$ cat config.mk
export PLATFORM = asap7
export DESIGN_NAME = imm_decode_stage
export DESIGN_NICKNAME = d
export VERILOG_FILES = /design/src/rtl/imm_decode_stage.sv
export SDC_FILE = /design/constraint.sdc
export NUM_CORES = 1
export LEC_CHECK = 0
export BUFFER_PORTS_ARGS = -buffer_cell BUFx3_ASAP7_75t_R
export CORE_AREA = 1.2 1.2 13.1 19.2
export CORNER = BC
export CTS_CLUSTER_SIZE = 14
export DETAILED_ROUTE_END_ITERATION = 10
export DIE_AREA = 0 0 14.3 20.4
export PLACE_DENSITY = 0.76
export SYNTH_ARGS = -nofsm -noshare
export SYNTH_HDL_FRONTEND = slang
export SYNTH_SLANG_ARGS = --single-unit
$ cat constraint.sdc
# times in ps, capacitances in fF
create_clock -name clk -period 260 [get_ports clk]
set_clock_uncertainty 10 [all_clocks]
set_input_delay 26 -clock clk [delete_from_list [all_inputs] [get_ports clk]]
set_output_delay 26 -clock clk [all_outputs]
set_load 1 [all_outputs]
$ cat src/rtl/imm_decode_stage.sv
// Registered immediate decode with a 2-entry skid buffer.
// in_ready depends only on the registered occupancy count.
module imm_decode_stage #(
    parameter int XLEN     = 32,
    parameter bit AUTO_SEL = 1'b0
) (
    input  logic            clk,
    input  logic            rst,
    input  logic            flush,
    input  logic            in_valid,
    output logic            in_ready,
    input  logic [31:0]     in_instr,
    input  logic [2:0]      in_imm_sel,
    output logic            out_valid,
    input  logic            out_ready,
    output logic [XLEN-1:0] out_imm,
    output logic [31:0]     out_instr,
    output logic            out_illegal
);

    typedef struct packed {
        logic [XLEN-1:0] imm;
        logic [31:0]     instr;
        logic            illegal;
    } entry_t;

    localparam logic [2:0] SEL_I  = 3'b000;
    localparam logic [2:0] SEL_U  = 3'b001;
    localparam logic [2:0] SEL_J  = 3'b010;
    localparam logic [2:0] SEL_B  = 3'b011;
    localparam logic [2:0] SEL_S  = 3'b100;
    localparam logic [2:0] SEL_Z  = 3'b101;
    localparam logic [2:0] SEL_SH = 3'b110;
    localparam logic [2:0] SEL_0  = 3'b111;

    logic [2:0] sel;
    logic       illegal;
    logic       sh5;
    logic       sh_f3;
    logic       sign;
    logic       sh_hi;
    entry_t     d;
    entry_t     main_q;
    entry_t     skid_q;
    logic [1:0] cnt;
    logic       push;
    logic       pop;

    assign sh_f3 = (in_instr[13:12] == 2'b01);
    assign sign  = in_instr[31];

    always_comb begin
        sel     = in_imm_sel;
        illegal = 1'b0;
        sh5     = 1'b0;
        if (AUTO_SEL) begin
            sel = SEL_0;
            unique case (in_instr[6:0])
                7'b0010011: sel = sh_f3 ? SEL_SH : SEL_I;
                7'b0000011,
                7'b1100111,
                7'b0001111: sel = SEL_I;
                7'b0110111,
                7'b0010111: sel = SEL_U;
                7'b1101111: sel = SEL_J;
                7'b1100011: sel = SEL_B;
                7'b0100011: sel = SEL_S;
                7'b1110011: sel = in_instr[14] ? SEL_Z : SEL_I;
                7'b0110011,
                7'b0111011: sel = SEL_0;
                7'b0011011: begin
                    if (XLEN == 64) begin
                        sel = sh_f3 ? SEL_SH : SEL_I;
                        sh5 = 1'b1;
                    end else begin
                        illegal = 1'b1;
                    end
                end
                default: illegal = 1'b1;
            endcase
        end
    end

    // Word shifts on RV64 keep a 5-bit shamt
    assign sh_hi = (XLEN == 64) && !sh5 && in_instr[25];

    always_comb begin
        d.instr   = in_instr;
        d.illegal = illegal;
        d.imm     = '0;
        case (sel)
            SEL_I:  d.imm = {{(XLEN-11){sign}}, in_instr[30:20]};
            SEL_U:  d.imm = {{(XLEN-31){sign}}, in_instr[30:12], 12'b0};
            SEL_J:  d.imm = {{(XLEN-20){sign}}, in_instr[19:12],
                             in_instr[20], in_instr[30:21], 1'b0};
            SEL_B:  d.imm = {{(XLEN-12){sign}}, in_instr[7],
                             in_instr[30:25], in_instr[11:8], 1'b0};
            SEL_S:  d.imm = {{(XLEN-11){sign}}, in_instr[30:25],
                             in_instr[11:7]};
            SEL_Z:  d.imm = {{(XLEN-5){1'b0}}, in_instr[19:15]};
            SEL_SH: d.imm = {{(XLEN-6){1'b0}}, sh_hi, in_instr[24:20]};
            default: d.imm = '0;
        endcase
    end

    assign in_ready    = (cnt != 2'd2);
    assign out_valid   = (cnt != 2'd0);
    assign push        = in_valid & in_ready;
    assign pop         = out_valid & out_ready;
    assign out_imm     = main_q.imm;
    assign out_instr   = main_q.instr;
    assign out_illegal = main_q.illegal;

    always_ff @(posedge clk) begin
        if (rst) begin
            cnt    <= 2'd0;
            main_q <= '0;
            skid_q <= '0;
        end else if (flush) begin
            cnt <= 2'd0;
        end else begin
            case (cnt)
                2'd0: begin
                    if (push) begin
                        main_q <= d;
                        cnt    <= 2'd1;
                    end
                end
                2'd1: begin
                    if (push && pop) begin
                        main_q <= d;
                    end else if (push) begin
                        skid_q <= d;
                        cnt    <= 2'd2;
                    end else if (pop) begin
                        cnt <= 2'd0;
                    end
                end
                2'd2: begin
                    if (pop) begin
                        main_q <= skid_q;
                        cnt    <= 2'd1;
                    end
                end
                default: cnt <= 2'd0;
            endcase
        end
    end

endmodule

After elaboration in Yosys (flattened, before gate mapping)
Index checks and enable logic that the tools add are counted.

Register bits after elaboration: 131. Input bits: 40. Output and inout bits: 67. Logic and storage cells: 44.

Reduce and logical (&&, ||, !) cells: 9. Bitwise operators: 4. Muxes and demuxes: 11. Equality and inequality tests: 14.

Operator list (count): $pmux W32 S7 (1); $mux W65 (3); $pmux W65 S3 (1); $mux W2 (5); $ne A2 B2 Y1 const B (5); $eq A3 B3 Y1 const B (3); $reduce_and A4 Y1 (2); $eq A3 B2 Y1 const B (2); $pmux W2 S3 (1); $reduce_and A5 Y1 (1); $eq A3 B1 Y1 const B (1); $logic_not A3 Y1 (1); $ne A3 B3 Y1 const B (1); $reduce_bool A3 Y1 (1); $and A1 B1 Y1 (2); $eq A2 B1 Y1 const B (1); $eq A2 B2 Y1 const B (1); $logic_not A2 Y1 (1); $not A1 Y1 (2); $reduce_bool A2 Y1 (1); $reduce_or A2 Y1 (1); $logic_and A1 B1 Y1 (1).

Depth between registers and ports, before layout
Gate-level depths: netlist of run 1.

Depth after elaboration: 6. Mapped depth: 8. Gate-level depth less buffers: 6.

Worst setup path after synthesis of run 1
OpenSTA, ideal clock, no wires.

Kind: flip-flop to flip-flop. Start point: register cnt[1]. End point: register skid_q[44] (netlist bit). Setup slack: 70.0 ps. Cell stages (with the launch flop): 8. Path buffers: 3. Library setup time: 15.2 ps. Period minus slack after synthesis: 190.0 ps. Arrival: 164.8 ps. Data required time: 234.8 ps. Cell sequence: DFFHQNx1 BUFx6f NAND2x2 OR4x1 BUFx3 BUFx4f NAND2x1 OA211x2.

Word-level cells in the longest chain between the ends: 5. Elaborated cells on any way between the ends: 8. Those cells by class: eq/ne (2); bitwise (3); reduce/logical (3).

Ends and longest elaborated chain: start, declared (line 45) `logic [1:0] cnt;`; start signal, assigned (line 116) `cnt <= 2'd0;`; start signal, assigned (line 120) `cnt <= 2'd0;`; start signal, assigned (line 126) `cnt <= 2'd1;`; $ne A2 B2 Y1 / $reduce_bool A2 Y1 (equally long branches) (line 106, 107); $and A1 B1 Y1, on equally long branches (line 108, 109); $logic_and A1 B1 Y1 (line 130) `if (push && pop) begin`; $not A1 Y1 (no line); $reduce_and A4 Y1 (no line) (*); end signal, assigned (line 118) `skid_q <= '0;`; end signal, assigned (line 133) `skid_q <= d;`; end, declared (line 44) `entry_t skid_q;`.

Mark *: on every way between the ends. The rest lies on a longest branch, timed or not. A chain may end at the register's enable or synchronous reset.

Final worst setup path of run 1
Start point: register cnt[1]. End point: output port in_ready.

Word-level cells in the longest chain between the ends: 1.

Ends and longest elaborated chain: $ne A2 B2 Y1 (line 106) `assign in_ready = (cnt != 2'd2);`; end, declared (line 11) `output logic in_ready,`.

Every way passes these cells.

==> results of run 1 <==
[final timing paths]
kind / startpoint / end / cells after the start
worst max-delay path: cnt[1] / in_ready / 5
worst min-delay path: in_instr[28] / skid_q[61] / 4
worst max register to register: cnt[1] / skid_q[15] / 7
worst min register to register: out_instr[22] / out_instr[22] / 1
[power groups by stage]
stage / sequential, W / combinational [W] / clock, W
CTS: 0.000813 / 0.000267 / 0.000989
finish: 0.000812 / 0.000270 / 0.000985
floorplan: 0.000832 / 0.000170 / 0
global route: 0.000813 / 0.000282 / 0.00101
global placement: 0.000835 / 0.000239 / 0
detailed placement: 0.000835 / 0.000240 / 0
[metal layers]
metal	part of all wire, %	global-route usage, %	vias to the layer above
M1	-	-	2781
M2	35	18.1	3835
M3	51	18.5	452
M4	8.6	2.59	95
M5	5.6	3.68	2
M6	0	0	0
M7	0	0	-
[worst min-delay path, delay by kind of cell]
family / cells / cell delay, ps
AO/OA/AOI/OAI: 2 / 36
buffers and inverters: 2 / 24
[per-stage QoR]
stage               cells  worst slack [ps]
floorplan             707              70.0
global placement      887              36.6
detailed placement    887              34.0
CTS                  1000              9.84
global route         1008              3.04
finish               1008              12.0
[cell families (layout without fill, tap and decap cells)]
logic type	after synthesis	after routing	share of synthesized area (%)
AO/OA/AOI/OAI	248	248	32.6
XOR/XNOR	2	2	0.344
buffers and inverters	174	343	11.6
flip-flops	130	130	40.7
other	1	1	0.0469
AND/OR/NAND/NOR	152	152	14.7
[flip-flops by register name, summed over array words and instances, names as in the netlist]
register,count
skid_q,64
out_imm,32
out_instr,32
cnt,2
[cell type report]
type                    count  share of cell area (%)
multi-input cells         402                    38.8
flip-flops and latches    130                    33.0
repair buffers            207                    15.2
clock buffers              29                    5.36
inverters                 105                    4.06
well taps                 132                    3.35
clock inverters             2                   0.165
tie cells                   1                  0.0381
[layout by cell type (no fill, tap or decap), drive strengths merged]
cell type,instances
OAI22,1
AND4,3
DFFHQN,130
OR3,9
OR4,2
AO32,22
AOI21,1
BUF,236
AOI211,33
AO21,28
OAI21,1
OA21,19
AND2,22
NOR2,10
XOR2,1
OA211,122
INV,107
OR2,6
TIELO,1
XNOR2,1
NAND2,97
AO221,21
AND3,3
[timing repair]
action,in CTS,in global routing
endpoints found under the hold margin,114,8
setup buffers,2,0
hold buffers,80,8
endpoints found under the setup margin,1,0
resized for setup,3,0
==> run_results.csv, run 1 <==
group,metric,value,unit
status,status,"completed",
logic_synthesis,syn_nets,747,
layout,fin_util,54.5,%
logic_synthesis,synth_top_cell_area_share,40.7,%
layout,num-fill-cells,1061,
critical_path,cp_slowest_cell,"DFFHQNx2",
logic_synthesis,synth_top_flop_cell,"DFFHQNx1",
logic_synthesis,syn_avg_cell_area,0.132,um2
critical_path,crit_type,"reg -> out",
pwr,comb_power_share,13.0,%
timing,rsz0062_at_grt,"no",
timing,relSlewSlack,60.4,%
global_routing,grt_pass1_vias,6616,
drt,detail_route.vias_per_cell,7.11,
pwr,cellPowerDensity,18000,nW/um2
drt,ant_nets,0,
drt,routed_wl,2.13,mm
clock_tree,cts_buffer_depth,2,
drt,wirelength_m2,743,um
logic_synthesis,synth_area_leaders,"DFFHQNx1, OA211x2, NAND2x1",
logic_synthesis,synthCells,707,
clock_tree,path_clk_slew,11,ps
drt,wl_per_cell,2.11,um
logic_synthesis,ys_ff_latch,130,
critical_path,crit_buf_inv,4,
critical_path,critPathArrivalTime,212,ps
clock_tree,cts_tree,"built",
critical_path,start_kind,"flop",
pwr,total_power,0.00207,W
clock_tree,cts.sinks,130,
drt,drc,0,
layout,syn2layout_area_growth,23.2,%
logic_synthesis,synth_top_area_cell,"DFFHQNx1",
drt,num_vias,7165,
timing,min_period,248,ps
layout,layout.nets,904,
critical_path,r2r_slack,17,ps
clock_tree,clockRootBuffer,"BUFx4",
floorplanning,die_w,14.3,um
place,gp_congestion,0.579,
job,cap_violations,0,
layout,drive_gt1_share,47.9,%
place,dp.final_hpwl,1.33,mm
pwr,intPower,0.00160,W
floorplanning,ios,107,
place,io_buffer_count,105,
timing,holdWs,3.10,ps
critical_path,cp_common_cell,"INVx2",
logic_synthesis,synthArstFlopShare,0,%
drt,wl_m4,183,um
timing,tns,0,ps
pwr,p_seq_share,39.3,%
logic_synthesis,syn_area,93.2,um2
critical_path,critPathMaxStageDelay,44,ps
clock_tree,cts_made_buffers,17,
clock_tree,htreeDepth,4,
clock_tree,clk_latency,62,ps
logic_synthesis,synth_common_cells,"DFFHQNx1, OA211x2, INVx1",
drt,wl_m3,1.08,mm
timing,worstMarginPinSlew,127,ps
floorplanning,coreArea,211,um2
timing,setup_viol,0,
pwr,ir_worst_vdd,0.00606,V
global_routing,grt_use_total,8.82,%
logic_synthesis,yosysMostFrequentCell,"DFFHQNx1",
critical_path,end_kind,"output port",
layout,final_area,115,um2
logic_synthesis,yosysWarnings,1,
place,dpl_cell_area,102,um2
floorplanning,row_count,66,
pwr,p_switching,0.000463,W
pwr,p_leak,73.4,nW
critical_path,required,224,ps
critical_path,path_delay_family,"buffers and inverters",
floorplanning,die_y,20.4,um
min_path,hold_path_class,"in -> reg",
layout,antennaDiodeCount,0,
logic_synthesis,ys_types,31,
critical_path,critical_path.max_fanout,46,
logic_synthesis,yosysSeqAreaShare,40.7,%
timing,fin_crit_sh,95.4,%
layout,multi_input_area,44.5,um2
global_routing,overflow,0,
drt,drt_iter0_markers,282,
floorplanning,die-area,292,um2
timing,clock.fmax,4030,MHz
global_routing,grt_max_degree,69,
global_routing,grt_pass1_wl,3.33,mm
timing,hold_viol_final,0,
critical_path,path_cells,"INVx2, AND2x6, INVx2, BUFx6f, BUFx3",
pwr,clkPwrFrac,47.7,%
floorplanning,floorplan.initialDensity,44.2,%
layout,register_area,37.9,um2
timing,final_max_slew_viol_count,0,
drt,first_pass_iters,4,
pwr,p_sw_share,22.4,%
(Power assumes the default switching activity.)
==> run 2, diff against run 1 <==
==> config.mk (replaced) <==
export PLATFORM = asap7
export DESIGN_NAME = imm_decode_stage
export DESIGN_NICKNAME = d
export VERILOG_FILES = /design/src/rtl/imm_decode_stage.sv
export SDC_FILE = /design/constraint.sdc
export NUM_CORES = 1
export LEC_CHECK = 0
export CORE_AREA = 1.2 1.2 13.1 19.2
export CORNER = BC
export CTS_CLUSTER_SIZE = 14
export DETAILED_ROUTE_END_ITERATION = 10
export DIE_AREA = 0 0 14.3 20.4
export DONT_BUFFER_PORTS = 1
export HOLD_SLACK_MARGIN = 2.0
export PLACE_DENSITY = 0.71
export SYNTH_ARGS = -nofsm -noshare
export SYNTH_HDL_FRONTEND = slang
export SYNTH_SLANG_ARGS = --single-unit
==> run 2 against run 1 <==
Compared with the run above:
- via count grew 2.1%
- sequential power is essentially flat
- critical path depth grew 4
- wire length grew 6.7%
- worst hold slack gained 0.76 ps
- total power shrank 1.2%
- maximum frequency shrank 2.3%
- global-route usage grew 0.53 points
- first-iteration DRC count shrank 15%
- largest cell class unchanged
==> run_results.csv, run 2 (synthesis gave the netlist of run 1 again) <==
group,metric,value,unit
global_routing,m3_usage,19.9,%
drt,wl_per_cell,2.27,um
timing,tns,0,ps
drt,drc,0,
pwr,cellPowerDensity,18200,nW/um2
clock_tree,cts-resized-gates,0,
clock_tree,cts_setup_buffers,0,
global_routing,grt_pass1_vias,6868,
floorplanning,ios,107,
timing,min_period,254,ps
timing,hold_viol_final,0,
global_routing,overflow,0,
drt,ant_nets,0,
timing,worstMarginPinSlew,196,ps
timing,rsz0062_at_grt,"no",
global_routing,use_m2,18.2,%
timing,setup_viol,0,
critical_path,crit_type,"reg -> reg",
place,dp.final_hpwl,1.39,mm
clock_tree,hold_buffers,165,
layout,syn2layout_area_growth,20.5,%
layout,largest_reg_flops,64,
layout,antennaDiodeCount,0,
timing,final_max_slew_viol_count,0,
critical_path,critPathArrivalTime,290,ps
floorplanning,row_count,66,
place,dpl_cell_area,92.7,um2
timing,relSlewSlack,38.9,%
floorplanning,die-area,292,um2
pwr,p_leak,69.5,nW
clock_tree,clk_latency,63,ps
layout,layout_common_cells,"BUFx2, DFFHQNx1, OA211x2",
critical_path,critical_path.max_fanout,22,
timing,clock.fmax,3940,MHz
place,gp_congestion,0.595,
status,status,"completed",
clock_tree,htreeDepth,4,
layout,top_register,"skid_q",
drt,first_pass_iters,4,
floorplanning,floorplan.initialDensity,44.2,%
clock_tree,cts_buffer_depth,2,
critical_path,required,296,ps
layout,drive_gt1_share,47.2,%
global_routing,grt_util_m4,3.36,%
layout,multi_input_area,44.5,um2
drt,detail_route.vias_per_cell,7.31,
clock_tree,path_clk_slew,11,ps
drt,num_vias,7313,
clock_tree,clockRootBuffer,"BUFx4",
floorplanning,die_w,14.3,um
global_routing,grt_pass1_wl,3.50,mm
global_routing,grt_use_total,9.35,%
global_routing,top_usage_layer,"M3",
layout,num-fill-cells,980,
drt,routed_wl,2.27,mm
critical_path,start_kind,"flop",
drt,drt_iter0_markers,241,
pwr,ir_worst_vdd,0.00710,V
timing,fin_crit_sh,97.7,%
floorplanning,die_y,20.4,um
layout,final_area,112,um2
critical_path,end_kind,"flop",
place,io_buffer_count,0,
layout,final_common_cell,"BUFx2",
layout,layout.nets,895,
layout,register_area,37.9,um2
global_routing,grt_max_degree,65,
job,cap_violations,0,
floorplanning,coreArea,211,um2
min_path,hold_path_class,"in -> reg",
clock_tree,cts_made_buffers,17,
clock_tree,cts.sinks,130,
clock_tree,cts_tree,"built",
## run 2: final cells by class
| type | count | share of cell area [%] |
|---|---|---|
| Timing Repair Buffer | 198 | 13.3 |
| Inverter | 105 | 4.16 |
| Clock inverter | 6 | 0.494 |
| Tie cell | 1 | 0.0390 |
| Sequential cell | 130 | 33.8 |
| Multi-Input combinational cell | 402 | 39.6 |
| Clock buffer | 26 | 5.17 |
| Tap cell | 132 | 3.43 |
## run 2: per-layer routing
layer	share of wire, %	wire, um
M3	52	1170
M6	0	0
M5	5.3	121
M2	33	739
M4	10	233
M7	0.13	3
## run 2: metrics by stage
step	instances	hold slack, ps	power (W)	util, %	setup slack (ps)
floorplan	707	19.6	0.00100	-	70.0
global placement	787	16.1	0.000998	44.0	36.1
detailed placement	787	15.9	0.00100	44.0	33.0
CTS	984	-20.2	0.00204	52.7	11.3
global route	1000	2.19	0.00208	53.3	0.239
finish	1000	3.87	0.00204	53.3	6.03
## run 2: worst max-delay path, stage by stage, from the launching register on
cell and delay, ps:
DFFHQNx1 59, INVx2 11, AND2x4 17, INVx2 29
BUFx6f 29, NAND2x1 10, BUFx2 15, OA211x2 26
BUFx2 15, AOI211x1 11
## run 2: where the power goes
group | internal, W | switching (W) | total (W)
combinational | 0.000123 | 0.000121 | 0.000244
clock | 0.000649 | 0.000337 | 0.000986
sequential | 0.000795 | 0.0000173 | 0.000812
## run 2: final timing paths
check,slack (ps),end,from,depth (start not counted)
max reg2reg,6,out_instr[17],cnt[1],9
min,4,out_imm[20],in_instr[20],4
min reg2reg,30,out_instr[6],out_instr[6],1
max,6,out_instr[17],cnt[1],9
==> run 3, diff against run 2 <==
==> config.mk (replaced) <==
export PLATFORM = asap7
export DESIGN_NAME = imm_decode_stage
export DESIGN_NICKNAME = d
export VERILOG_FILES = /design/src/rtl/imm_decode_stage.sv
export SDC_FILE = /design/constraint.sdc
export NUM_CORES = 1
export LEC_CHECK = 0
export CELL_PAD_IN_SITES_DETAIL_PLACEMENT = 1
export CELL_PAD_IN_SITES_GLOBAL_PLACEMENT = 2
export CORE_AREA = 1.2 1.2 13.7 20
export CORNER = BC
export CTS_CLUSTER_SIZE = 14
export DETAILED_ROUTE_END_ITERATION = 10
export DIE_AREA = 0 0 14.9 21.2
export DONT_BUFFER_PORTS = 1
export HOLD_SLACK_MARGIN = 2.0
export PLACE_DENSITY = 0.9
export SYNTH_ARGS = -nofsm -noshare
export SYNTH_HDL_FRONTEND = slang
export SYNTH_SLANG_ARGS = --single-unit
==> run 3 against run 2 <==
Compared with the run above:
- flip-flop and latch count unchanged
- combinational power about the same
- clock-buffer cell count up 2
- maximum frequency up 0.61%
- first-iteration DRC count down 19%
- sequential share of layout area up 0.074 points
- critical path depth unchanged
- sequential power about the same
- total power up 0.39%
- die area up 8.3%
- design area down 0.14%
- critical endpoint is now out_instr[15]
==> run_results.csv, run 3 (synthesis gave the netlist of run 1 again) <==
group,metric,value,unit
floorplanning,die_w,14.9,um
place,dp.final_hpwl,1.51,mm
drt,routed_wl,2.54,mm
floorplanning,die-area,316,um2
drt,ant_nets,0,
place,place_ws,27.8,ps
global_routing,grt_pass1_wl,3.82,mm
layout,final_area,112,um2
place,gp_congestion,0.556,
drt,wl_m4,215,um
clock_tree,clockRootBuffer,"BUFx4",
critical_path,r2r_cells,9,
layout,drive_gt1_share,47.1,%
pwr,p_leak,68.9,nW
layout,syn2layout_area_growth,20.3,%
min_path,hold_path_class,"in -> reg",
timing,fin_crit_sh,97.1,%
drt,wl_m3,1.34,mm
floorplanning,coreArea,231,um2
layout,layout_common_cells,"BUFx2, DFFHQNx1, OA211x2",
clock_tree,htreeDepth,4,
drt,first_pass_iters,4,
timing,relSlewSlack,43.0,%
clock_tree,cts_buffer_depth,2,
timing,worstMarginPinSlew,182,ps
min_path,holdPathStages,4,
floorplanning,row_count,69,
timing,final_max_slew_viol_count,0,
clock_tree,clk_latency,62,ps
place,io_buffer_count,0,
critical_path,critical_path.max_fanout,29,
global_routing,grt_pass1_vias,7071,
pwr,total_power,0.00205,W
layout,num-fill-cells,1531,
pwr,ir_worst_vdd,0.00564,V
layout,antennaDiodeCount,0,
drt,num_vias,7293,
drt,wirelength_m2,873,um
critical_path,start_kind,"flop",
floorplanning,floorplan.initialDensity,40.3,%
global_routing,grt_max_degree,65,
critical_path,critPathArrivalTime,290,ps
layout,top_register,"skid_q",
timing,fin_ws,7.58,ps
layout,layout.nets,890,
job,cap_violations,0,
clock_tree,path_clk_slew,11,ps
drt,detail_route.vias_per_cell,7.29,
status,status,"completed",
clock_tree,cts_setup_buffers,0,
global_routing,grt_use_total,9.48,%
layout,largest_reg_flops,64,
timing,clock.fmax,3960,MHz
floorplanning,ios,107,
global_routing,overflow,0,
drt,drc,0,
drt,drt_iter0_markers,196,
place,dpl_cell_area,92.8,um2
timing,hold_viol_final,0,
drt,wl_per_cell,2.54,um
pwr,cellPowerDensity,18300,nW/um2
layout,final_common_cell,"BUFx2",
critical_path,required,298,ps
critical_path,crit_type,"reg -> reg",
floorplanning,die_y,21.2,um
clock_tree,cts_made_buffers,17,
critical_path,end_kind,"flop",
timing,min_period,252,ps
timing,rsz0062_at_grt,"no",
clock_tree,cts.sinks,130,
timing,setup_viol,0,
timing,tns,0,ps
clock_tree,cts_tree,"built",
## run 3: cell count changes in the layout (fill, tap and decap cells not counted), moves of 2 or more
cell / change
BUFx3: -3
DFFHQNx1: -2
DFFHQNx2: +2
BUFx2: -2
INVx6: -2
## run 3: worst paths after layout
| check | from | endpoint | slack (ps) |
|---|---|---|---|
| max reg2reg | cnt[1] | out_instr[15] | 8 |
| max | cnt[1] | out_instr[15] | 8 |
| min reg2reg | out_instr[21] | out_instr[21] | 31 |
| min | in_instr[22] | out_imm[22] | 5 |
## run 3: layout make-up
cell class,count,area [um2],area share (%)
clock buffer,28,6.11,5.45
clock inverter,3,0.219,0.195
inverter,105,4.67,4.16
multi-input combinational,402,44.5,39.7
sequential,130,37.9,33.8
tap,138,4.02,3.59
tie,1,0.0437,0.0390
timing repair buffer,193,14.6,13.1
## run 3: timing repair
action / CTS / global route
resized for setup: 0 / 2
endpoints found under the setup margin: 0 / 14
hold buffers: 165 / 13
endpoints found under the hold margin: 130 / 21
## run 3: per-stage QoR
step / std cells / hold WS, ps / util (%)
finish: 1000 / 5.46 / 48.4
global route: 1000 / 2.30 / 48.4
CTS: 987 / -20.4 / 48.0
detailed placement: 791 / 16.5 / 40.1
global placement: 791 / 15.9 / 40.1
floorplan: 707 / 19.6 / -
## run 3: where the power goes
group,switching [W],internal (W)
Clock,0.000320,0.000669
Sequential,0.0000181,0.000796
Combinational,0.000124,0.000123
## run 3: critical path, stage by stage (launching register included)
cell and delay, ps:
DFFHQNx2 54, INVx2 10, AND2x4 20, INVx2 25, BUFx6f 28, NAND2x1 12
BUFx2 16, OA211x2 26, BUFx2 15, AOI211x1 10
## run 3: layer usage
metal  vias up  track usage (%)  part of all wire (%)
M2        4004             18.6                    34
M7           -                0                     0
M5           0             3.45                   4.2
M6           0                0                     0
M1        2753                -                     -
M4          96             3.30                   8.5
M3         440             20.6                    53
